This design was run with a modified .lib file in place of the original IHP SG13G2 PDK's. Gate delays, capacitances and power were changed (see the excerpt below), so these are not the results of the original IHP SG13G2. The PDK's .lef, .gds and wire RC files are unchanged.

## config.mk

```make
export PLATFORM = ihp-sg13g2
export DESIGN_NAME = eth_frame_builder
export DESIGN_NICKNAME = d
export VERILOG_FILES = /design/src/rtl/eth_frame_pkg.sv /design/src/rtl/sync_rise.sv /design/src/rtl/eth_frame_builder.sv
export SDC_FILE = /design/constraint.sdc
export NUM_CORES = 1
export LEC_CHECK = 0
export ABC_CLOCK_PERIOD_IN_PS = 1900
export BUFFER_PORTS_ARGS = -buffer_cell sg13g2_buf_2
export CAP_MARGIN = 20
export CORE_MARGIN = 22
export CORE_UTILIZATION = 40
export CTS_BUF_LIST = sg13g2_buf_4
export DETAILED_ROUTE_END_ITERATION = 6
export GPL_TIMING_DRIVEN = 0
export LIB_FILES = /design/modified/sg13g2_stdcell_typ_1p20V_25C.lib
export PLACE_DENSITY_LB_ADDON = 0.08
export SYNTH_ARGS = -nofsm -noshare
export SYNTH_HDL_FRONTEND = slang
export SYNTH_SLANG_ARGS = --single-unit
```

## constraint.sdc

```tcl
create_clock -name clk -period 1.9 [get_ports clk]
set_clock_uncertainty 0.2 [all_clocks]
set_input_delay 0.285 -clock clk [delete_from_list [all_inputs] [get_ports clk]]
set_output_delay 0.285 -clock clk [all_outputs]
set_load 0.1 [all_outputs]
```

## src/rtl/eth_frame_pkg.sv

```systemverilog
// Shared types and constants for the Ethernet frame builder.
// Latency: none (package only).
// Backpressure: n/a.
package eth_frame_pkg;

    // Number of fixed header bytes: 14 Ethernet + 20 IPv4 + 8 UDP.
    localparam int HDR_LEN_DEFAULT = 42;

    typedef enum logic [2:0] {
        ST_IDLE,
        ST_HEADER,
        ST_PAYLOAD,
        ST_LAUNCH,
        ST_WAIT_TX,
        ST_GAP
    } state_t;

    // Fixed header for a 1400-byte RAM frame: IPv4 total length 1382 (0x0566),
    // UDP length 1362 (0x0552). The IPv4 checksum 0xB22B is precomputed for
    // exactly these fields, so any field change needs a new checksum.
    localparam logic [7:0] HDR_ROM [HDR_LEN_DEFAULT] = '{
        // Ethernet: broadcast dst, locally administered src, EtherType IPv4
        8'hFF, 8'hFF, 8'hFF, 8'hFF, 8'hFF, 8'hFF,
        8'h02, 8'h00, 8'h00, 8'h00, 8'h00, 8'h01,
        8'h08, 8'h00,
        // IPv4: ver/IHL, TOS, total length, ID, DF, TTL 64, UDP, checksum
        8'h45, 8'h00, 8'h05, 8'h66, 8'h00, 8'h00, 8'h40, 8'h00,
        8'h40, 8'h11, 8'hB2, 8'h2B,
        // IPv4: src 192.168.1.10, dst 192.168.1.1
        8'hC0, 8'hA8, 8'h01, 8'h0A, 8'hC0, 8'hA8, 8'h01, 8'h01,
        // UDP: ports 8080 -> 8080, length, checksum unused
        8'h1F, 8'h90, 8'h1F, 8'h90, 8'h05, 8'h52, 8'h00, 8'h00
    };

endpackage

```

## src/rtl/sync_rise.sv

```systemverilog
// Two-flop synchronizer with rising-edge detect for a level from another clock.
// Latency: rise_o asserts 2 clk edges after d_i rises; the edge register drops it one edge later.
// Backpressure: none; rise_o is a single-cycle pulse.
module sync_rise (
    input  logic clk,
    input  logic reset,
    input  logic d_i,
    output logic rise_o
);

    logic meta_q;
    logic sync_q;
    logic prev_q;

    // Resynchronize the level, then keep one delayed copy for edge detection
    always_ff @(posedge clk) begin
        if (reset) begin
            meta_q <= 1'b0;
            sync_q <= 1'b0;
            prev_q <= 1'b0;
        end else begin
            meta_q <= d_i;
            sync_q <= meta_q;
            prev_q <= sync_q;
        end
    end

    assign rise_o = sync_q & ~prev_q;

endmodule

```

## src/rtl/eth_frame_builder.sv

```systemverilog
// Builds one Ethernet/IPv4/UDP frame in frame RAM (header, optional FRAME_SEQ_EN seq number, pixels), then launches TX.
// Latency: RAM writes are registered one cycle after the decision; tx_reset rises 3 cycles after a tx_finish edge.
// Backpressure: pix_ready only in PAYLOAD; a low pix_valid stalls the payload without losing bytes.
module eth_frame_builder
    import eth_frame_pkg::*;
#(
    parameter int ETH_FRAME_SIZE = 1400,
    parameter int HDR_LEN        = HDR_LEN_DEFAULT,
    parameter int IFG_CYCLES     = 96
) (
    input  logic        clk,
    input  logic        reset,
    input  logic [7:0]  pix_data,
    input  logic        pix_valid,
    output logic        pix_ready,
    output logic [10:0] ram_addr,
    output logic [7:0]  ram_data_in,
    output logic        ram_wr_en,
    output logic        tx_reset,
    input  logic        tx_finish,
    output logic        busy,
    output logic [15:0] seq_num
);

`ifdef FRAME_SEQ_EN
    localparam int SEQ_BYTES = 2;
`else
    localparam int SEQ_BYTES = 0;
`endif

    // Last header index, first/last payload address (last 4 bytes hold the FCS)
    localparam logic [5:0]  HDR_LAST  = 6'(HDR_LEN + SEQ_BYTES - 1);
    localparam logic [10:0] PAY_FIRST = 11'(HDR_LEN + SEQ_BYTES);
    localparam logic [10:0] PAY_LAST  = 11'(ETH_FRAME_SIZE - 5);
    localparam logic [15:0] GAP_LAST  = 16'(IFG_CYCLES - 1);

    state_t      state_q;
    logic [5:0]  hdr_idx_q;
    logic [10:0] pay_addr_q;
    logic [15:0] gap_cnt_q;
    logic [10:0] ram_addr_q;
    logic [7:0]  ram_data_q;
    logic        ram_wr_en_q;
    logic        pix_ready_q;
    logic        tx_reset_q;
    logic        busy_q;
    logic [7:0]  hdr_dat_d;
    logic        fin_rise;

    sync_rise u_fin_sync (
        .clk    (clk),
        .reset  (reset),
        .d_i    (tx_finish),
        .rise_o (fin_rise)
    );

`ifdef FRAME_SEQ_EN
    logic [15:0] seq_q;

    // Header byte for the current index: ROM first, then big-endian sequence number
    always_comb begin
        hdr_dat_d = 8'h00;
        if (int'(hdr_idx_q) < HDR_LEN) begin
            hdr_dat_d = HDR_ROM[hdr_idx_q];
        end else if (int'(hdr_idx_q) == HDR_LEN) begin
            hdr_dat_d = seq_q[15:8];
        end else begin
            hdr_dat_d = seq_q[7:0];
        end
    end

    // Frame counter advances when the send controller reports a finished frame
    always_ff @(posedge clk) begin
        if (reset) begin
            seq_q <= 16'h0000;
        end else if (state_q == ST_WAIT_TX && fin_rise) begin
            seq_q <= seq_q + 16'h0001;
        end
    end

    assign seq_num = seq_q;
`else
    // Header byte for the current index: ROM only
    always_comb begin
        hdr_dat_d = 8'h00;
        if (int'(hdr_idx_q) < HDR_LEN) begin
            hdr_dat_d = HDR_ROM[hdr_idx_q];
        end
    end

    assign seq_num = 16'h0000;
`endif

    // Frame sequencing FSM; every output is a register updated here
    always_ff @(posedge clk) begin
        if (reset) begin
            state_q     <= ST_IDLE;
            hdr_idx_q   <= 6'd0;
            pay_addr_q  <= 11'd0;
            gap_cnt_q   <= 16'd0;
            ram_addr_q  <= 11'd0;
            ram_data_q  <= 8'h00;
            ram_wr_en_q <= 1'b0;
            pix_ready_q <= 1'b0;
            tx_reset_q  <= 1'b1;
            busy_q      <= 1'b0;
        end else begin
            ram_wr_en_q <= 1'b0;
            case (state_q)
                ST_IDLE: begin
                    if (pix_valid) begin
                        state_q   <= ST_HEADER;
                        hdr_idx_q <= 6'd0;
                        busy_q    <= 1'b1;
                    end
                end
                ST_HEADER: begin
                    ram_wr_en_q <= 1'b1;
                    ram_addr_q  <= 11'(hdr_idx_q);
                    ram_data_q  <= hdr_dat_d;
                    hdr_idx_q   <= hdr_idx_q + 6'd1;
                    if (hdr_idx_q == HDR_LAST) begin
                        state_q     <= ST_PAYLOAD;
                        pix_ready_q <= 1'b1;
                        pay_addr_q  <= PAY_FIRST;
                    end
                end
                ST_PAYLOAD: begin
                    // Address only advances on an accepted byte, so stalls hold it
                    if (pix_valid && pix_ready_q) begin
                        ram_wr_en_q <= 1'b1;
                        ram_addr_q  <= pay_addr_q;
                        ram_data_q  <= pix_data;
                        pay_addr_q  <= pay_addr_q + 11'd1;
                        if (pay_addr_q == PAY_LAST) begin
                            pix_ready_q <= 1'b0;
                            state_q     <= ST_LAUNCH;
                        end
                    end
                end
                ST_LAUNCH: begin
                    tx_reset_q <= 1'b0;
                    state_q    <= ST_WAIT_TX;
                end
                ST_WAIT_TX: begin
                    if (fin_rise) begin
                        tx_reset_q <= 1'b1;
                        gap_cnt_q  <= 16'd0;
                        state_q    <= ST_GAP;
                    end
                end
                ST_GAP: begin
                    if (gap_cnt_q == GAP_LAST) begin
                        state_q <= ST_IDLE;
                        busy_q  <= 1'b0;
                    end else begin
                        gap_cnt_q <= gap_cnt_q + 16'd1;
                    end
                end
                default: begin
                    state_q <= ST_IDLE;
                    busy_q  <= 1'b0;
                end
            endcase
        end
    end

    assign pix_ready   = pix_ready_q;
    assign ram_addr    = ram_addr_q;
    assign ram_data_in = ram_data_q;
    assign ram_wr_en   = ram_wr_en_q;
    assign tx_reset    = tx_reset_q;
    assign busy        = busy_q;

endmodule

```

## ihp-sg13g2_excerpts/config.mk

```make
# From ihp-sg13g2/config.mk (excerpt)
# The design's config.mk overrides what is set with ?=.
export DONT_USE_CELLS += \
sg13g2_lgcp_1 \
sg13g2_sighold \
sg13g2_slgcp_1 \
sg13g2_dfrbp_2
export IO_PLACER_V ?= Metal2
export IO_PLACER_H ?= Metal3
export MIN_ROUTING_LAYER    ?= Metal2
export MAX_ROUTING_LAYER    ?= Metal5
```

## ihp-sg13g2_excerpts/tech.lef

```lef
# From ihp-sg13g2/lef/sg13g2_tech.lef (excerpt)
LAYER Metal2
  TYPE ROUTING ;
  DIRECTION VERTICAL ;
  PITCH 0.48 ;
  WIDTH 0.20 ;
END Metal2
LAYER Metal3
  TYPE ROUTING ;
  DIRECTION HORIZONTAL ;
  PITCH 0.42 ;
  WIDTH 0.20 ;
END Metal3
LAYER Metal4
  TYPE ROUTING ;
  DIRECTION VERTICAL ;
  PITCH 0.48 ;
  WIDTH 0.20 ;
END Metal4
LAYER Metal5
  TYPE ROUTING ;
  DIRECTION HORIZONTAL ;
  PITCH 0.42 ;
  WIDTH 0.20 ;
END Metal5
# From ihp-sg13g2/lef/sg13g2_stdcell.lef (excerpt)
SITE CoreSite
  CLASS CORE ;
  SIZE 0.48 BY 3.78 ;
END CoreSite
```

## ihp-sg13g2_excerpts/setRC.tcl

```tcl
# From ihp-sg13g2/setRC.tcl (excerpt)
# kohm/um and pF/um, for estimates until the routed wires are extracted.
set_layer_rc -layer Metal2 -resistance 2.53519E-03 -capacitance 1.69121E-04
set_layer_rc -layer Metal3 -resistance 1.54329E-03 -capacitance 1.82832E-04
set_layer_rc -layer Metal4 -resistance 6.31424E-04 -capacitance 1.66454E-04
set_layer_rc -layer Metal5 -resistance 6.84051E-04 -capacitance 8.57431E-05
set_wire_rc -signal -resistance 2.07259E-03 -capacitance 1.73072E-04
set_wire_rc -clock -resistance 2.48603E-03 -capacitance 1.44812E-04
```

## ihp-sg13g2_excerpts/modified/cells.lib

```liberty
/* Modified .lib (not the original IHP SG13G2 values) */
/* Excerpt of the modified library that the flow read. Cells: for some kinds of gate, the type with
   the most instances after synthesis of run 1. Some cells of the worst setup path after synthesis
   of run 1 are included. Delay tables are given for some arcs of that path, cut to the rows and
   columns near its slews and loads. The other tables are samples, cut to their first index points.
   Everything else is left out. */
/* /design/modified/sg13g2_stdcell_typ_1p20V_25C.lib (modified) */
library (sg13g2_stdcell_typ_1p20V_25C) {
  delay_model : table_lookup;
  capacitive_load_unit (1,pf);
  leakage_power_unit : "1pW";
  time_unit : "1ns";
  voltage_unit : "1V";
  nom_voltage : 1.2;
  power_lut_template (POWER_7x7ds1) {
    variable_1 : input_transition_time;
    variable_2 : total_output_net_capacitance;
  }
  lu_table_template (TIMING_DELAY_7x7ds1) {
    variable_1 : input_net_transition;
    variable_2 : total_output_net_capacitance;
  }
  power_lut_template (passive_POWER_7x1ds1) {
    variable_1 : input_transition_time;
  }
  cell (sg13g2_a21oi_1) {
    area : 9.072;
    cell_leakage_power : 137.372;
    pin (Y) {
      direction : "output";
      function : "!((A1*A2)+B1)";
      timing () {
        related_pin : "A2";
        timing_sense : negative_unate;
        timing_type : combinational;
        cell_rise (TIMING_DELAY_7x7ds1) {
          index_1 ("0.0186, 0.0966");
          index_2 ("0.001, 0.0234");
          values ( \
            "0.055495, 0.188316", \
            "0.0839557, 0.221833" \
          );
        }
      }
      internal_power () {
        related_pin : "B1";
        rise_power (POWER_7x7ds1) {
          index_1 ("0.0186, 0.0966, 0.174");
          index_2 ("0.001, 0.0234, 0.039");
          values ( \
            "0.00231502, 0.00277691, 0.0027343", \
            "0.00225366, 0.00252001, 0.00256959", \
            "0.00241263, 0.00244099, 0.00250241" \
          );
        }
      }
    }
    pin (A1) {
      direction : "input";
      capacitance : 0.00310434;
      rise_capacitance : 0.0030755;
      fall_capacitance : 0.00313318;
    }
    pin (A2) {
      direction : "input";
      capacitance : 0.00314097;
      rise_capacitance : 0.00318869;
      fall_capacitance : 0.00309325;
    }
    pin (B1) {
      direction : "input";
      capacitance : 0.00296464;
      rise_capacitance : 0.00303726;
      fall_capacitance : 0.00289202;
    }
  }
  cell (sg13g2_and2_1) {
    area : 9.072;
    cell_leakage_power : 152.747;
    pin (X) {
      direction : "output";
      function : "(A*B)";
      timing () {
        related_pin : "B";
        timing_sense : positive_unate;
        timing_type : combinational;
        cell_rise (TIMING_DELAY_7x7ds1) {
          index_1 ("0.0186, 0.0966, 0.174");
          index_2 ("0.001, 0.0234");
          values ( \
            "0.104879, 0.206766", \
            "0.150637, 0.253693", \
            "0.181833, 0.286661" \
          );
        }
      }
    }
    pin (A) {
      direction : "input";
      capacitance : 0.00203405;
      rise_capacitance : 0.0020355;
      fall_capacitance : 0.00203259;
    }
    pin (B) {
      direction : "input";
      capacitance : 0.0020289;
      rise_capacitance : 0.0020716;
      fall_capacitance : 0.00198619;
    }
  }
  cell (sg13g2_buf_1) {
    area : 7.2576;
    cell_leakage_power : 170.991;
    pin (X) {
      direction : "output";
      function : "A";
    }
    pin (A) {
      direction : "input";
      capacitance : 0.00239919;
      rise_capacitance : 0.00243029;
      fall_capacitance : 0.00236809;
    }
  }
  cell (sg13g2_buf_2) {
    area : 9.072;
    pin (X) {
      direction : "output";
      function : "A";
      timing () {
        related_pin : "A";
        timing_sense : positive_unate;
        timing_type : combinational;
        cell_rise (TIMING_DELAY_7x7ds1) {
          index_1 ("0.0186, 0.0966, 0.174");
          index_2 ("0.001, 0.0468, 0.078");
          values ( \
            "0.0499008, 0.11232, 0.151271", \
            "0.0832225, 0.146603, 0.185512", \
            "0.104782, 0.169482, 0.20845" \
          );
        }
      }
    }
    pin (A) {
      direction : "input";
      capacitance : 0.00277642;
      rise_capacitance : 0.00282278;
      fall_capacitance : 0.00273005;
    }
  }
  cell (sg13g2_dfrbpq_1) {
    area : 48.9888;
    cell_leakage_power : 561.568;
    pin (Q) {
      direction : "output";
      function : "IQ";
      timing () {
        related_pin : "CLK";
        timing_sense : non_unate;
        timing_type : rising_edge;
        cell_rise (TIMING_DELAY_7x7ds1) {
          index_1 ("0.0186, 0.0966");
          index_2 ("0.108, 0.18");
          values ( \
            "0.374153, 0.537478", \
            "0.405299, 0.568728" \
          );
        }
      }
    }
    pin (CLK) {
      direction : "input";
      capacitance : 0.00285277;
      rise_capacitance : 0.00305843;
      fall_capacitance : 0.00261283;
      internal_power () {
        rise_power (passive_POWER_7x1ds1) {
          index_1 ("0.0186, 0.0966, 0.174");
          values ( \
            "0.0152446, 0.0147115, 0.0147479" \
          );
        }
      }
    }
    pin (D) {
      direction : "input";
      capacitance : 0.00146221;
      rise_capacitance : 0.00145182;
      fall_capacitance : 0.00147261;
    }
    pin (RESET_B) {
      direction : "input";
      capacitance : 0.00523926;
      rise_capacitance : 0.00524949;
      fall_capacitance : 0.00523073;
    }
    ff (IQ,IQN) {
      clear : "RESET_B'";
      clocked_on : "CLK";
      next_state : "D";
    }
  }
  cell (sg13g2_inv_1) {
    area : 5.4432;
    cell_leakage_power : 126.636;
    pin (Y) {
      direction : "output";
      function : "!(A)";
      timing () {
        related_pin : "A";
        timing_sense : negative_unate;
        timing_type : combinational;
        cell_rise (TIMING_DELAY_7x7ds1) {
          index_1 ("0.0186, 0.0966");
          index_2 ("0.001, 0.0234, 0.039");
          values ( \
            "0.0273511, 0.112913, 0.170422", \
            "0.0529784, 0.169414, 0.229215" \
          );
        }
      }
    }
    pin (A) {
      direction : "input";
      capacitance : 0.00298215;
      rise_capacitance : 0.00303597;
      fall_capacitance : 0.00292834;
    }
  }
  cell (sg13g2_mux2_1) {
    area : 18.144;
    cell_leakage_power : 312.851;
    pin (X) {
      direction : "output";
      function : "(!S*A0)+(S*A1)";
      timing () {
        related_pin : "A0";
        timing_sense : positive_unate;
        timing_type : combinational;
        cell_rise (TIMING_DELAY_7x7ds1) {
          index_1 ("0.0186, 0.0966, 0.174");
          index_2 ("0.001, 0.0234, 0.039");
          values ( \
            "0.0668757, 0.126655, 0.16423", \
            "0.0969375, 0.156998, 0.194655", \
            "0.117394, 0.178211, 0.215989" \
          );
        }
      }
    }
    pin (A0) {
      direction : "input";
      capacitance : 0.00311422;
      rise_capacitance : 0.00316177;
      fall_capacitance : 0.00306665;
    }
    pin (A1) {
      direction : "input";
      capacitance : 0.00323076;
      rise_capacitance : 0.00327813;
      fall_capacitance : 0.0031834;
    }
    pin (S) {
      direction : "input";
      capacitance : 0.00565635;
      rise_capacitance : 0.00570818;
      fall_capacitance : 0.00560451;
    }
  }
  cell (sg13g2_nand2_1) {
    area : 7.2576;
    cell_leakage_power : 125.931;
    pin (Y) {
      direction : "output";
      function : "!(A*B)";
    }
    pin (A) {
      direction : "input";
      capacitance : 0.00239532;
      rise_capacitance : 0.00242994;
      fall_capacitance : 0.0023607;
    }
    pin (B) {
      direction : "input";
      capacitance : 0.00247184;
      rise_capacitance : 0.0025697;
      fall_capacitance : 0.00237397;
    }
  }
  cell (sg13g2_nand3_1) {
    area : 9.072;
    pin (Y) {
      direction : "output";
      function : "!(A*B*C)";
      timing () {
        related_pin : "B";
        timing_sense : negative_unate;
        timing_type : combinational;
        cell_fall (TIMING_DELAY_7x7ds1) {
          index_1 ("0.0186, 0.0966, 0.174");
          index_2 ("0.001, 0.0234");
          values ( \
            "0.0463839, 0.164119", \
            "0.0689918, 0.194067", \
            "0.0839001, 0.221512" \
          );
        }
      }
    }
    pin (A) {
      direction : "input";
      capacitance : 0.00239021;
      rise_capacitance : 0.00242006;
      fall_capacitance : 0.00236035;
    }
    pin (B) {
      direction : "input";
      capacitance : 0.00249788;
      rise_capacitance : 0.00258538;
      fall_capacitance : 0.00241038;
    }
    pin (C) {
      direction : "input";
      capacitance : 0.00247271;
      rise_capacitance : 0.00257321;
      fall_capacitance : 0.00237221;
    }
  }
  cell (sg13g2_nor2_1) {
    area : 7.2576;
    cell_leakage_power : 87.8989;
    pin (Y) {
      direction : "output";
      function : "!(A+B)";
      timing () {
        related_pin : "A";
        timing_sense : negative_unate;
        timing_type : combinational;
        cell_rise (TIMING_DELAY_7x7ds1) {
          index_1 ("0.0186, 0.0966, 0.174");
          index_2 ("0.001, 0.0234");
          values ( \
            "0.0419479, 0.172917", \
            "0.0656106, 0.20404", \
            "0.078468, 0.231196" \
          );
        }
      }
      internal_power () {
        related_pin : "B";
        rise_power (POWER_7x7ds1) {
          index_1 ("0.0186, 0.0966, 0.174");
          index_2 ("0.001, 0.0234, 0.039");
          values ( \
            "0.00180351, 0.00214083, 0.00214286", \
            "0.00173615, 0.00193633, 0.001965", \
            "0.00186057, 0.00191847, 0.00193384" \
          );
        }
      }
    }
    pin (A) {
      direction : "input";
      capacitance : 0.00319271;
      rise_capacitance : 0.00316279;
      fall_capacitance : 0.00322264;
    }
    pin (B) {
      direction : "input";
      capacitance : 0.00306501;
      rise_capacitance : 0.00314241;
      fall_capacitance : 0.00298761;
    }
  }
  cell (sg13g2_o21ai_1) {
    area : 9.072;
    cell_leakage_power : 149.435;
    pin (Y) {
      direction : "output";
      function : "!((A1+A2)*B1)";
      timing () {
        related_pin : "A2";
        timing_sense : negative_unate;
        timing_type : combinational;
        cell_rise (TIMING_DELAY_7x7ds1) {
          index_1 ("0.0966, 0.174");
          index_2 ("0.001, 0.0234, 0.039");
          values ( \
            "0.107235, 0.30743, 0.438854", \
            "0.132421, 0.34989, 0.481848" \
          );
        }
      }
    }
    pin (A1) {
      direction : "input";
      capacitance : 0.0028321;
      rise_capacitance : 0.00290991;
      fall_capacitance : 0.00275429;
    }
    pin (A2) {
      direction : "input";
      capacitance : 0.0028061;
      rise_capacitance : 0.00296313;
      fall_capacitance : 0.00264907;
    }
    pin (B1) {
      direction : "input";
      capacitance : 0.00269609;
      rise_capacitance : 0.00277168;
      fall_capacitance : 0.0026205;
    }
  }
  cell (sg13g2_or2_1) {
    area : 9.072;
    cell_leakage_power : 179.236;
    pin (X) {
      direction : "output";
      function : "(A+B)";
      timing () {
        related_pin : "A";
        timing_sense : positive_unate;
        timing_type : combinational;
        cell_rise (TIMING_DELAY_7x7ds1) {
          index_1 ("0.0186, 0.0966");
          index_2 ("0.001, 0.0234");
          values ( \
            "0.065949, 0.143139", \
            "0.109431, 0.187233" \
          );
        }
      }
    }
    pin (A) {
      direction : "input";
      capacitance : 0.00259219;
      rise_capacitance : 0.00258227;
      fall_capacitance : 0.0026021;
    }
    pin (B) {
      direction : "input";
      capacitance : 0.00241198;
      rise_capacitance : 0.00246641;
      fall_capacitance : 0.00235753;
    }
  }
  cell (sg13g2_tiehi) {
    area : 7.2576;
    cell_leakage_power : 82.4539;
    pin (L_HI) {
      direction : "output";
      function : "1";
    }
  }
  cell (sg13g2_xor2_1) {
    area : 14.5152;
    cell_leakage_power : 253.199;
    pin (X) {
      direction : "output";
      function : "(A^B)";
      timing () {
        related_pin : "A";
        timing_sense : non_unate;
        timing_type : combinational;
        cell_rise (TIMING_DELAY_7x7ds1) {
          index_1 ("0.0186, 0.0966, 0.174");
          index_2 ("0.001, 0.0234");
          values ( \
            "0.0833912, 0.270747", \
            "0.124022, 0.317749", \
            "0.148887, 0.357315" \
          );
        }
      }
    }
    pin (A) {
      direction : "input";
      capacitance : 0.00436641;
      rise_capacitance : 0.00441837;
      fall_capacitance : 0.00431443;
    }
    pin (B) {
      direction : "input";
      capacitance : 0.00390306;
      rise_capacitance : 0.00396475;
      fall_capacitance : 0.00384138;
    }
  }
}
```

The following results are with the modified .lib, not the original.
# After elaboration in Yosys (flattened, before gate mapping)
# Memories as Yosys holds them, arrays and structs flattened.
# Cells that the tools add are included.
# totals
memories	1
rom_bits	512
elab_cells	86
reg_bits	62
# memory_table
name	depth	width	rd	rd_ports_with_merged_regs	wr	line_no	rtl
(no name shown)	64	8	1	0	0	eth_frame_builder.sv:87	hdr_dat_d = HDR_ROM[hdr_idx_q];
# op_classes
bitwise	4
addsub	3
eq_ne	15
n_mux	33
order_cmp	2
n_reduce_logical	15
# op_table
operator	n
$pmux W11 S2	2
$mux W11	3
$mux W16	2
$mux W8	4
$pmux W16 S2	1
$mux W3	6
$pmux W3 S6	1
$add A16 B1 Y16 const B	1
$eq A16 B7 Y1 const B	1
$pmux W8 S2	1
$ne A2 B2 Y1 const B	7
$pmux W6 S2	1
$add A11 B1 Y11 const B	1
$eq A11 B11 Y1 const B	1
$reduce_and A3 Y1	3
$reduce_bool A2 Y1	4
$ge A7 B7 Y1 const B	1
$mux W1	7
$not A6 Y7	1
$add A6 B1 Y6 const B	1
$eq A3 B2 Y1 const B	2
$eq A3 B3 Y1 const B	2
$eq A6 B6 Y1 const B	1
$lt A6 B6 Y1 const B	1
other kinds (12)	17

# Logic depth before layout (Yosys ltp)
# Gate-level depths: netlist of run 1.
# depth
depth_word	6
mapped_depth	9
ltp_nobuf	5

# Hierarchy
# A second synthesis of run 1 with hierarchy kept.
# unflattened
hier_cells	450
hier_area_um2	6653.0
# modules_own_cells
module	cells_each	area_each_um2	n_inst	seq_area_each_um2
eth_frame_builder	442	6455.2	1	2890.3
sync_rise	8	197.8	1	147.0

# Least setup slack after synthesis of run 1
# OpenSTA, ideal clock, no wires.
# synth_path
kind	register to register
from	register pix_ready_q, in the netlist pix_ready
to	register ram_addr_q[10], in the netlist ram_addr[10]
arrival_time_ns	1.217
stages_incl_launch_ff	8
path_buffers	2
path_slack_ns	0.380
path_cell_list	dfrbpq_1 nand3b_1 o21ai_1 and2_1 buf_2 buf_2 nand3_1 a21oi_1
# synth_via
elab_chain_len	3
# synth_rtl
item	line_no	rtl
start: declaration	eth_frame_builder.sv:44	logic pix_ready_q;
start signal: assignment	eth_frame_builder.sv:104	pix_ready_q <= 1'b0;
start signal: assignment	eth_frame_builder.sv:124	pix_ready_q <= 1'b1;
start signal: assignment	eth_frame_builder.sv:136	pix_ready_q <= 1'b0;
$logic_and A1 B1 Y1	eth_frame_builder.sv:130	if (pix_valid && pix_ready_q) begin
$ne A2 B2 Y1 (no source line)	--	
$reduce_and A2 Y1 (no source line)	--	
end signal: assignment	eth_frame_builder.sv:119	ram_addr_q <= 11'(hdr_idx_q);
end signal: assignment	eth_frame_builder.sv:132	ram_addr_q <= pay_addr_q;
end: declaration	eth_frame_builder.sv:41	logic [10:0] ram_addr_q;
# Every way passes these cells.
# A chain may end at the register's enable or synchronous reset.

# Final worst setup path of run 1
# layout_path
from	register gap_cnt_q[5]
to	register gap_cnt_q[7]
# layout_via
elab_chain_len	3
word_cells_on_any_way	6
classes_between	add/sub: 1; eq/ne: 2; mux: 2; reduce/logical: 1
# layout_rtl
item	line_no	rtl
start: declaration	eth_frame_builder.sv:40	logic [15:0] gap_cnt_q;
start signal: assignment	eth_frame_builder.sv:157	gap_cnt_q <= gap_cnt_q + 16'd1;
$add A16 B1 Y16 / $eq A16 B7 Y1 (equally long branches)	eth_frame_builder.sv:157, eth_frame_builder.sv:153	
$mux W16 / $ne A2 B2 Y1 (equally long branches)	--	
$pmux W16 S2 / $reduce_and A3 Y1 (equally long branches)	--	
# Several ways; a longest one is shown, not always the timed one. The select of a mux whose other input is x is not followed.

# Cells and area after synthesis of run 1, for the excerpt's cell types
# synth_cell_usage
lib_cell	n	area_um2
nor2_1	65	471.7
dfrbpq_1	62	3037.3
a21oi_1	51	462.7
buf_1	39	283.0
o21ai_1	36	326.6
nand2_1	29	210.5
nand3_1	22	199.6
mux2_1	19	344.7
and2_1	18	163.3
inv_1	18	98.0
buf_2	11	99.8
or2_1	9	81.6
xor2_1	5	72.6
tiehi	1	7.3
other types (18)	112	1262.5
all cells	497	7121.2

# Slew, load and delay along the worst setup path after synthesis of run 1
# OpenSTA, ideal clock, no wires.
# synth_launch
kind	register to register
launch_clock_arrival_ns	0.0000
# synth_arcs
lib_cell	arc	edges	in_slew_ns	fanout	load_cap_pF	cell_delay_ns
dfrbpq_1	CLK to Q	rise to rise	0.0000	5	0.1111	0.3738
nand3b_1	C to Y	rise to fall	0.3730	3	0.0106	0.1796
o21ai_1	A2 to Y	fall to rise	0.1252	3	0.0072	0.1740
and2_1	B to X	rise to rise	0.1467	1	0.0028	0.1793
buf_2	A to X	rise to rise	0.0427	4	0.0115	0.0746
buf_2	A to X	rise to rise	0.0323	10	0.0298	0.0950
nand3_1	B to Y	rise to fall	0.0634	1	0.0031	0.0708
a21oi_1	A2 to Y	fall to rise	0.0505	1	0.0014	0.0699
# synth_capture
arrival_time_ns	1.2169
required_ns	1.5967
path_slack_ns	0.3798

The following results are with the modified .lib, not the original.
==> results.txt, run 1 <==
RSZ-0062 raised after global routing = no
initial antenna violation count = 0
vias post-DR = 3,733
slew margin rel. = 0.888
Gate power share = 0.265
final core utilization = 0.482
first-pass GRT wire length = 24,800 µm
fraction of layout cells with a size suffix above 1 = 0.108
Seq/Total Area, Yosys = 0.427
Avg WL per Cell = 23.8 µm
fmax = 586 MHz
Synth Warn # = 1
design area = 0.00847 mm²
Post-Syn Area = 0.00712 mm²
sw frac = 0.287
sequential share of power = 0.601
total global routing track utilization = 0.0697
# clock sinks = 62
required time of the critical path = 1.85 ns
Distinct cells, synth = 32
WP data arrival = 1.66 ns
clock latency on the worst-skew pair = 0.25 ns
DRC = 0
internal power = 3.31 mW
crit path max fanout = 8
Taps Inserted = 0
die width = 177 µm
TritonRoute pass-1 iters = 4
Power Density = 548 mW/mm²
starting density of the core = 0.405
# diodes = 0
Post-synth top flop = dfrbpq_1
Worst setup SP type = flop
Post-CTS Setup Inserts = 0
Cells after Synth = 497
number of global-route vias before repair = 3,866
core area = 0.0176 mm²
full die area = 0.0315 mm²
Post-synth top cells = nor2_1 (65), dfrbpq_1 (62), a21oi_1 (51), buf_1 (39), o21ai_1 (36)
Area growth, synth to finish = 19.0%
worst vdd ir = 5.14 mV
CTS Buf Count = 17
pin count of the biggest net entering global routing = 17
fin crit share = 0.898
non-filler cells, final = 657
total wire length = 15,600 µm
CP Capture Type = flop
failing checks = max-fanout violations
gpl congestion = 0.515
net load switching power = 1.33 mW
top cell type's share of synthesized area = 0.427
critical path type = reg -> reg
CTS tree = built
Setup TNS = 0 ns
Nets = 669
H-tree Lvls = 4
CTS Root Cell = buf_4
final setup fails = 0
outcome = finished with violations
DPL Wire Length = 12,500 µm
die extent in y = 177 µm
Synth area leaders = dfrbpq_1 (43%), nor2_1 (6.6%), a21oi_1 (6.5%), mux2_1 (4.8%), o21ai_1 (4.6%)
Worst-Margin Slew = 0.282 ns
Hold Vio Cnt, Final = 0
Site Rows = 35
initial detailed-routing violation count = 190
Max Slew Vio Count = 0
post-synth top area cell = dfrbpq_1
max-fanout violation count = 1
IO Pins = 51
vias per cell = 5.68
Port-buffer cells = 34
Clk pwr share = 0.134
Hold Crit Class = reg -> reg
syn_area_per_cell = 14.3 µm²
Routed Antenna Nets = 0
Bufs on Longest Clock Path = 2
total grt overflow = 0
Max Cap Viol = 0
register bit total from synthesis = 62
leakage = 836 nW
Post-Place Cells = 637
most common cell in the netlist = nor2_1
dpl cell area = 0.00820 mm²
fin crit period = 1.71 ns
clock slew at reported path FFs = 0.04 ns
==> area by class of cell <==
class,instances,area [µm²]
fill,1081,9120
multi-input combinational,358,3470
sequential,62,3040
tie,78,566
timing repair buffer,65,543
buffer,56,497
clock buffer,17,247
inverter,19,105
clock inverter,2,10.9
==> final timing paths <==
check,from,endpoint,slack (ns),cells past startpoint
setup / recovery,gap_cnt_q[5],gap_cnt_q[7],0.19,9
setup reg to reg,gap_cnt_q[5],gap_cnt_q[7],0.19,9
hold / removal,u_fin_sync.meta_q,u_fin_sync.sync_q,0.03,1
hold reg to reg,u_fin_sync.meta_q,u_fin_sync.sync_q,0.03,1
==> registers in the layout, summed over array words and instances, names as in the netlist, 3 cells and up <==
name,count
gap_cnt_q,16
pay_addr_q,11
ram_addr,11
ram_data_in,8
hdr_idx_q,6
state_q,3
==> routing by layer <==
layer / routed length, µm / vias to the layer above / part of all wire / track usage
Metal5: 20 / - / 0.0013 / 0
Metal4: 399 / 3 / 0.025 / 0.00204
Metal3: 7520 / 60 / 0.48 / 0.119
Metal2: 7710 / 1683 / 0.49 / 0.163
Metal1: - / 1987 / - / -
==> power by group through the flow <==
| stage | Sequential, mW | Combinational, mW | Clock (mW) |
|---|---|---|---|
| 2_1_floorplan | 3.25 | 0.509 | 0 |
| 3_3_place_gp | 2.82 | 1.20 | 0 |
| 3_5_place_dp | 2.82 | 1.23 | 0 |
| 4_1_cts | 2.79 | 1.24 | 0.647 |
| 5_1_grt | 2.81 | 1.32 | 0.698 |
| 6_report | 2.79 | 1.23 | 0.621 |
==> cells in the final DEF, fill, tap and decap left out, drive strengths merged <==
cell type / netlist / routed
nand3b: 6 / 6
and2: 18 / 18
or4: 2 / 2
nand2b: 13 / 13
dfrbpq: 62 / 62
dlygate4sd3: 0 / 1
mux2: 19 / 19
nor2: 67 / 67
nor2b: 10 / 10
o21ai: 36 / 36
tiehi: 1 / 62
buf: 56 / 137
a21o: 4 / 4
and3: 5 / 5
xnor2: 2 / 2
a21oi: 51 / 51
nand4: 9 / 9
nor4: 4 / 4
nor3: 24 / 24
nand2: 29 / 29
xor2: 5 / 5
nand3: 22 / 22
inv: 19 / 21
a221oi: 11 / 11
a22oi: 9 / 9
tielo: 1 / 16
or3: 3 / 3
or2: 9 / 9
==> critical path, stage by stage, from the launching register on <==
cell and delay, ns:
dfrbpq_1 0.15, buf_8 0.07, or4_1 0.23, or3_1 0.19
o21ai_1 0.15, buf_4 0.14, buf_8 0.07, buf_1 0.14
a21oi_1 0.12, mux2_1 0.14
==> cells by family after synthesis <==
group                  count (synthesis)  share of synthesized area
flip-flops                            62                      0.427
multiplexers                          19                     0.0484
XOR/XNOR                               7                     0.0143
AND/OR/NAND/NOR                      221                      0.270
other                                  2                    0.00204
AO/OA/AOI/OAI                        111                      0.154
buffers and inverters                 75                     0.0846
==> repair_timing <==
action / in CTS / in global routing
endpoints found under the hold margin: 1 / 0
hold buffers: 1 / 0
endpoints found under the setup margin: 0 / 0
resized for setup: 0 / 0
==> metrics by stage <==
step	power (mW)	setup slack, ns	hold WS (ns)
final	4.64	0.194	0.0266
after global routing	4.83	0.0815	0.0339
after CTS	4.68	0.189	0.0316
after detailed placement	4.05	0.176	0.0224
after global placement	4.01	0.307	0.0205
after floorplan	3.76	0.380	0.0118
(Power assumes the default switching activity.)
==> inputs of run 2 (changes only) <==
- CORE_UTILIZATION: 40 -> 60
- PLACE_DENSITY: default -> 0.86
- PLACE_DENSITY_LB_ADDON: 0.08 -> default
The following results are with the modified .lib, not the original.
==> run 2 against run 1 <==
Net effect:
- the flow still finishes with violations (max-fanout violations)
- cell count did not move
- setup slack gained 0.021 ns
- sequential power hardly changed
- total power is 0.15% higher
- die area down 26%
- critical endpoint is now ram_data_in[6]
- largest power group unchanged
- highest routed layer unchanged
==> results.txt, run 2 (synthesis gave the netlist of run 1 again) <==
crit path to = ram_data_in[6]
Nets = 669 (unchanged)
CTS Buf Count = 17 (unchanged)
sequential share of power = 0.600 (about the same)
leakage = 306 nW (-63%)
full die area = 0.0234 mm² (-26%)
crit path from = hdr_idx_q[2]
non-filler cells, final = 657 (unchanged)
clock slew at reported path FFs = 0.03 ns (about the same)
worst r2r dst = ram_data_in[6]
Worst Setup Slack, final = 0.216 ns (+0.0214 ns)
flop2flop setup slack = 0.22 ns (+0.02 ns)
fraction of layout cells with a size suffix above 1 = 0.108 (unchanged)
Power, Total = 4.65 mW (+0.15%)
total wire length = 15,200 µm (-3.0%)
Post-CTS Setup Inserts = 0 (unchanged)
critical path type = reg -> reg
Hold Vio Cnt, Final = 0 (unchanged)
fmax = 594 MHz (+1.3%)
Routed Antenna Nets = 0 (unchanged)
hold path depth = 1 (unchanged)
outcome = finished with violations
CP Capture Type = flop
Power Density = 549 mW/mm² (+0.15%)
required time of the critical path = 1.83 ns (-0.02 ns)
crit path max fanout = 8 (unchanged)
WP data arrival = 1.62 ns (-0.04 ns)
initial detailed-routing violation count = 308 (+62%)
net load switching power = 1.34 mW (+0.52%)
most frequent cells in the layout = buf_1 (69), nor2_1 (65), dfrbpq_1 (62), tiehi (62), a21oi_1 (51)
IO Pins = 51 (unchanged)
Worst setup SP type = flop
failing checks = max-fanout violations
CTS tree = built
WL Metal2 = 7220 µm (-6.5%)
Post-Place Cells = 637 (unchanged)
filler instances = 559 (-48%)
number of global-route vias before repair = 3,880 (+0.36%)
# diodes = 0 (unchanged)
Worst-Margin Slew = 0.308 ns (+0.0263 ns)
starting density of the core = 0.620 (+0.215)
Area growth, synth to finish = 19.0% (unchanged)
fin crit period = 1.68 ns (-0.0214 ns)
total global routing track utilization = 0.0904 (+0.0207)
vias post-DR = 4,011 (+7.4%)
max FFs per register = 16 (unchanged)
Bufs on Longest Clock Path = 2 (unchanged)
Avg WL per Cell = 23.1 µm (-3.0%)
DRC = 0 (unchanged)
initial antenna violation count = 0 (unchanged)
dpl cell area = 0.00820 mm² (unchanged)
Taps Inserted = 0 (unchanged)
core area = 0.0115 mm² (-35%)
gpl congestion = 0.519 (+0.70%)
vias per cell = 6.11 (+7.4%)
worst vdd ir = 6.80 mV (+32%)
Max Cap Viol = 0 (unchanged)
final core utilization = 0.738 (+0.256)
first-pass GRT wire length = 24,400 µm (-1.6%)
Fin Hold WS = 0.0343 ns (+0.00769 ns)
RSZ-0062 raised after global routing = no
Max Slew Vio Count = 0 (unchanged)
# hold bufs at CTS = 1 (unchanged)
die width = 153 µm (-14%)
clock latency on the worst-skew pair = 0.25 ns (about the same)
final setup fails = 0 (unchanged)
total grt overflow = 0 (unchanged)
Metal4 WL post-DR = 1180 µm (+190%)
FF-to-FF Start = hdr_idx_q[2]
sw frac = 0.288 (+0.00107)
WL Metal3 = 6740 µm (-10%)
CTS Root Cell = buf_4
Clk pwr share = 0.131 (-0.003)
Setup TNS = 0 ns (unchanged)
Port-buffer cells = 34 (unchanged)
Hold Crit Class = reg -> reg
fin crit share = 0.886 (-0.0113)
most flop-heavy register = gap_cnt_q
slew margin rel. = 0.877 (-0.0105)
Site Rows = 28 (-20%)
Post-Place Setup Slack = 0.195 ns (+0.0190 ns)
design area = 0.00847 mm² (unchanged)
H-tree Lvls = 4 (unchanged)
CTS resizes = 0 (unchanged)
die extent in y = 153 µm (-14%)
# clock sinks = 62 (unchanged)
TritonRoute pass-1 iters = 5 (+1)
commonest non-fill, non-tap cell in the layout = buf_1
internal power = 3.31 mW (about the same)
R2R cell count = 10 (+1)
pin count of the biggest net entering global routing = 17 (unchanged)
max-fanout violation count = 1 (unchanged)
Gate power share = 0.269 (+0.004)
DPL Wire Length = 12,000 µm (-3.8%)
-- run 2: worst min path at each step --
stage,from,end,slack [ns]
finish,u_fin_sync.meta_q,u_fin_sync.sync_q,0.03
global route,pix_data[6],ram_data_in[6],0.02
CTS,pix_data[3],ram_data_in[3],0.04
detailed placement,u_fin_sync.meta_q,u_fin_sync.sync_q,0.03
global placement,u_fin_sync.meta_q,u_fin_sync.sync_q,0.02
floorplan,u_fin_sync.meta_q,u_fin_sync.sync_q,0.01
-- run 2: routing by layer --
layer / part of all wire / vias to the layer above / track usage
Metal2: 0.48 / 1794 / 0.228
Metal5: 0.0030 / - / 0
Metal4: 0.077 / 8 / 0.00274
Metal1: - / 1978 / -
Metal3: 0.44 / 231 / 0.142
-- run 2: power by group through the flow --
| stage | registers [mW] | logic [mW] | clock network, mW |
|---|---|---|---|
| after floorplan | 3.25 | 0.509 | 0 |
| after global placement | 2.81 | 1.17 | 0 |
| after detailed placement | 2.82 | 1.23 | 0 |
| after CTS | 2.79 | 1.24 | 0.620 |
| after global routing | 2.80 | 1.33 | 0.670 |
| final | 2.79 | 1.25 | 0.609 |
-- run 2: cell type report --
type	instances	area (µm²)	area share
Tie cell	78	566	0.0668
Sequential cell	62	3040	0.358
Clock buffer	17	247	0.0291
Timing Repair Buffer	65	543	0.0640
Clock inverter	2	10.9	0.00128
Inverter	19	105	0.0124
Buffer	56	497	0.0587
Multi-Input combinational cell	358	3470	0.409
-- run 2: worst max-delay path, stage by stage (launching register included) --
cell	delay, ns
dfrbpq_1	0.14
buf_1	0.12
buf_2	0.11
buf_1	0.14
buf_2	0.12
buf_1	0.16
nand2b_1	0.09
nand4_1	0.11
a21oi_1	0.11
o21ai_1	0.12
a221oi_1	0.15
==> inputs of run 3 (changes only) <==
- PLACE_DENSITY: 0.86 -> 0.84
- SYNTH_HIERARCHICAL: default -> 1
The following results are with the modified .lib, not the original.
==> run 3 against run 2 <==
Net effect:
- the flow still finishes with violations (max-fanout violations)
- global-route usage decreased by 0.42 points
- sequential cell count did not move
- clock power shrank 3.4%
- count of clock-buffer cells in the layout is the same
- critical path depth up 2
- utilization up 0.78 points
- wire length is 8.7% lower
- total power fell by 22%
- critical path type unchanged
- largest power group unchanged
==> results.txt, run 3 <==
max-fanout violation count = 1 (unchanged)
full die area = 0.0223 mm² (-4.7%)
Hold Crit Class = reg -> reg
CTS tree = built
design area = 0.00800 mm² (-5.6%)
initial antenna violation count = 0 (unchanged)
failing checks = max-fanout violations
starting density of the core = 0.620 (about the same)
internal power = 2.93 mW (-12%)
DRC = 0 (unchanged)
Synth Warn # = 4 (+3)
CP Capture Type = flop
DPL Wire Length = 11,000 µm (-8.8%)
Avg WL per Cell = 22.8 µm (-1.2%)
most frequent cells in the layout = nor2_1 (67), buf_1 (63), dfrbpq_1 (62), tiehi (62), a21oi_1 (42)
Cells after Synth = 450 (-9.5%)
commonest non-fill, non-tap cell in the layout = nor2_1
clock latency on the worst-skew pair = 0.24 ns (about the same)
Post-synth top cells = nor2_1 (67), dfrbpq_1 (62), a21oi_1 (42), buf_1 (41), o21ai_1 (33)
Site Rows = 27 (-3.6%)
TritonRoute pass-1 iters = 5 (unchanged)
slew margin rel. = 0.841 (-0.0360)
number of global-route vias before repair = 3,462 (-11%)
Max Slew Vio Count = 0 (unchanged)
sw frac = 0.193 (-0.0944)
total global routing track utilization = 0.0862 (-0.00421)
worst vdd ir = 6.08 mV (-11%)
max FFs per register = 16 (unchanged)
Reg area = 0.00304 mm² (unchanged)
dpl cell area = 0.00769 mm² (-6.2%)
H-tree Lvls = 4 (unchanged)
syn_area_per_cell = 14.8 µm² (+3.2%)
critical path type = reg -> reg
Power Density = 453 mW/mm² (-17%)
Port-buffer cells = 34 (unchanged)
sequential share of power = 0.708 (+0.108)
Post-Place Setup Slack = -0.0154 ns (-0.210 ns)
fmax = 559 MHz (-5.8%)
most common cell in the netlist = nor2_1
Bufs on Longest Clock Path = 2 (unchanged)
RSZ-0062 raised after global routing = no
vias per cell = 5.91 (-3.2%)
Area growth, synth to finish = 20.3%
fin crit share = 0.941 (+0.0546)
# diodes = 0 (unchanged)
fraction of layout cells with a size suffix above 1 = 0.109 (+0.000664)
multi-input logic area = 0.00317 mm² (-8.6%)
total grt overflow = 0 (unchanged)
register bit total from synthesis = 62 (unchanged)
most flop-heavy register = gap_cnt_q
die width = 149 µm (-2.4%)
# clock sinks = 62 (unchanged)
Nets = 619 (-7.5%)
CTS Buf Count = 17 (unchanged)
die extent in y = 149 µm (-2.4%)
clock slew at reported path FFs = 0.04 ns (about the same)
WP data arrival = 1.72 ns (+0.10 ns)
CTS Root Cell = buf_4
post-synth top area cell = dfrbpq_1
Routed Antenna Nets = 0 (unchanged)
filler instances = 518 (-7.3%)
IO Pins = 51 (unchanged)
Distinct cells, synth = 35 (+9.4%)
Worst-Margin Slew = 0.399 ns (+0.0903 ns)
required time of the critical path = 1.83 ns (about the same)
Synth area leaders = dfrbpq_1 (46%), nor2_1 (7.3%), a21oi_1 (5.7%), o21ai_1 (4.5%), buf_1 (4.5%)
Clk pwr share = 0.162 (+0.031)
final setup fails = 0 (unchanged)
Hold Vio Cnt, Final = 0 (unchanged)
Worst Setup Slack, final = 0.112 ns (-0.104 ns)
Max Cap Viol = 0 (unchanged)
Taps Inserted = 0 (unchanged)
Gate power share = 0.129 (-0.140)
net load switching power = 0.702 mW (-48%)
gpl congestion = 0.533 (+2.7%)
vias post-DR = 3,589 (-11%)
core area = 0.0107 mm² (-6.6%)
first-pass GRT wire length = 21,700 µm (-11%)
Post-Syn Area = 0.00665 mm² (-6.6%)
total wire length = 13,900 µm (-8.7%)
Post-synth top flop = dfrbpq_1
Worst setup SP type = flop
Seq/Total Area, Yosys = 0.457 (+0.0300)
top cell type's share of synthesized area = 0.457 (+0.0300)
fin crit period = 1.79 ns (+0.104 ns)
pin count of the biggest net entering global routing = 17 (unchanged)
initial detailed-routing violation count = 316 (+2.6%)
leakage = 274 nW (-11%)
crit path max fanout = 8 (unchanged)
outcome = finished with violations
## run 3: cell count changes after synthesis, sizes merged, moves of 4 or more
cell   previous run  this run
mux2             19         2
and2             18         4
buf              56        44
nand3            22        12
a21oi            51        42
and4              0         7
nand2            29        22
xnor2             2         9
xor2              5        11
nor4              4         9
inv              19        15
nor2b            10        14
## run 3: cell type report
cell class	instances	share of cell area
multi-input combinational	326	0.396
sequential	62	0.380
tie	78	0.0707
timing repair buffer	63	0.0680
buffer	44	0.0433
clock buffer	17	0.0308
inverter	15	0.0102
clock inverter	2	0.00136
## run 3: layer usage
layer	global-route usage	routed length, µm	vias up
Metal1	-	-	1823
Metal2	0.216	6650	1572
Metal3	0.136	6260	187
Metal4	0.00380	885	7
Metal5	0	64	-
## run 3: what timing repair did
action,4_1_cts,5_1_grt
hold endpoints to repair,3,0
hold buffers,2,0
setup endpoints to repair,3,9
gates resized for setup,1,2
setup buffers,0,2
pin swaps,0,1
## run 3: critical path, stage by stage, from the launching register on
cell and delay [ns]:
dfrbpq_1 0.15, buf_8 0.07, buf_1 0.11, nor2b_2 0.13
a21oi_1 0.11, or2_1 0.11, buf_1 0.13, buf_2 0.13
buf_2 0.13, buf_1 0.12, buf_2 0.13, nor2_1 0.06
nor3_1 0.09
## run 3: kinds of logic after synthesis
group	count (synthesis)	share of synthesized area
flip-flops	62	0.457
other	3	0.00327
XOR/XNOR	20	0.0436
AND/OR/NAND/NOR	203	0.276
AO/OA/AOI/OAI	101	0.151
buffers and inverters	59	0.0641
multiplexers	2	0.00545
## run 3: path summary, 6_finish.rpt
| path | start | slack [ns] | cells after the start | endpoint |
|---|---|---|---|---|
| max reg2reg | state_q[0] | 0.11 | 12 | ram_addr[5] |
| min | u_fin_sync/meta_q | 0.02 | 1 | u_fin_sync/sync_q |
| max | state_q[0] | 0.11 | 12 | ram_addr[5] |
| min reg2reg | u_fin_sync/meta_q | 0.02 | 1 | u_fin_sync/sync_q |
## run 3: power groups by stage
| stage | sequential, mW | clock, mW | combinational (mW) |
|---|---|---|---|
| CTS | 2.57 | 0.600 | 0.462 |
| floorplan | 2.74 | 0 | 0.208 |
| finish | 2.57 | 0.588 | 0.469 |
| global placement | 2.59 | 0 | 0.441 |
| global route | 2.57 | 0.647 | 0.499 |
| detailed placement | 2.59 | 0 | 0.458 |
## run 3: per-stage QoR
stage          utilization  std cells  hold slack [ns]  total power [mW]  setup TNS, ns
3_5_place_dp         0.717        584           0.0186              3.05        -0.0176
4_1_cts              0.744        605           0.0277              3.63              0
3_3_place_gp         0.700        559           0.0144              3.03              0
5_1_grt              0.746        607           0.0351              3.72              0
6_report             0.746        607           0.0243              3.63              0
2_1_floorplan            -        525          0.00922              2.95              0
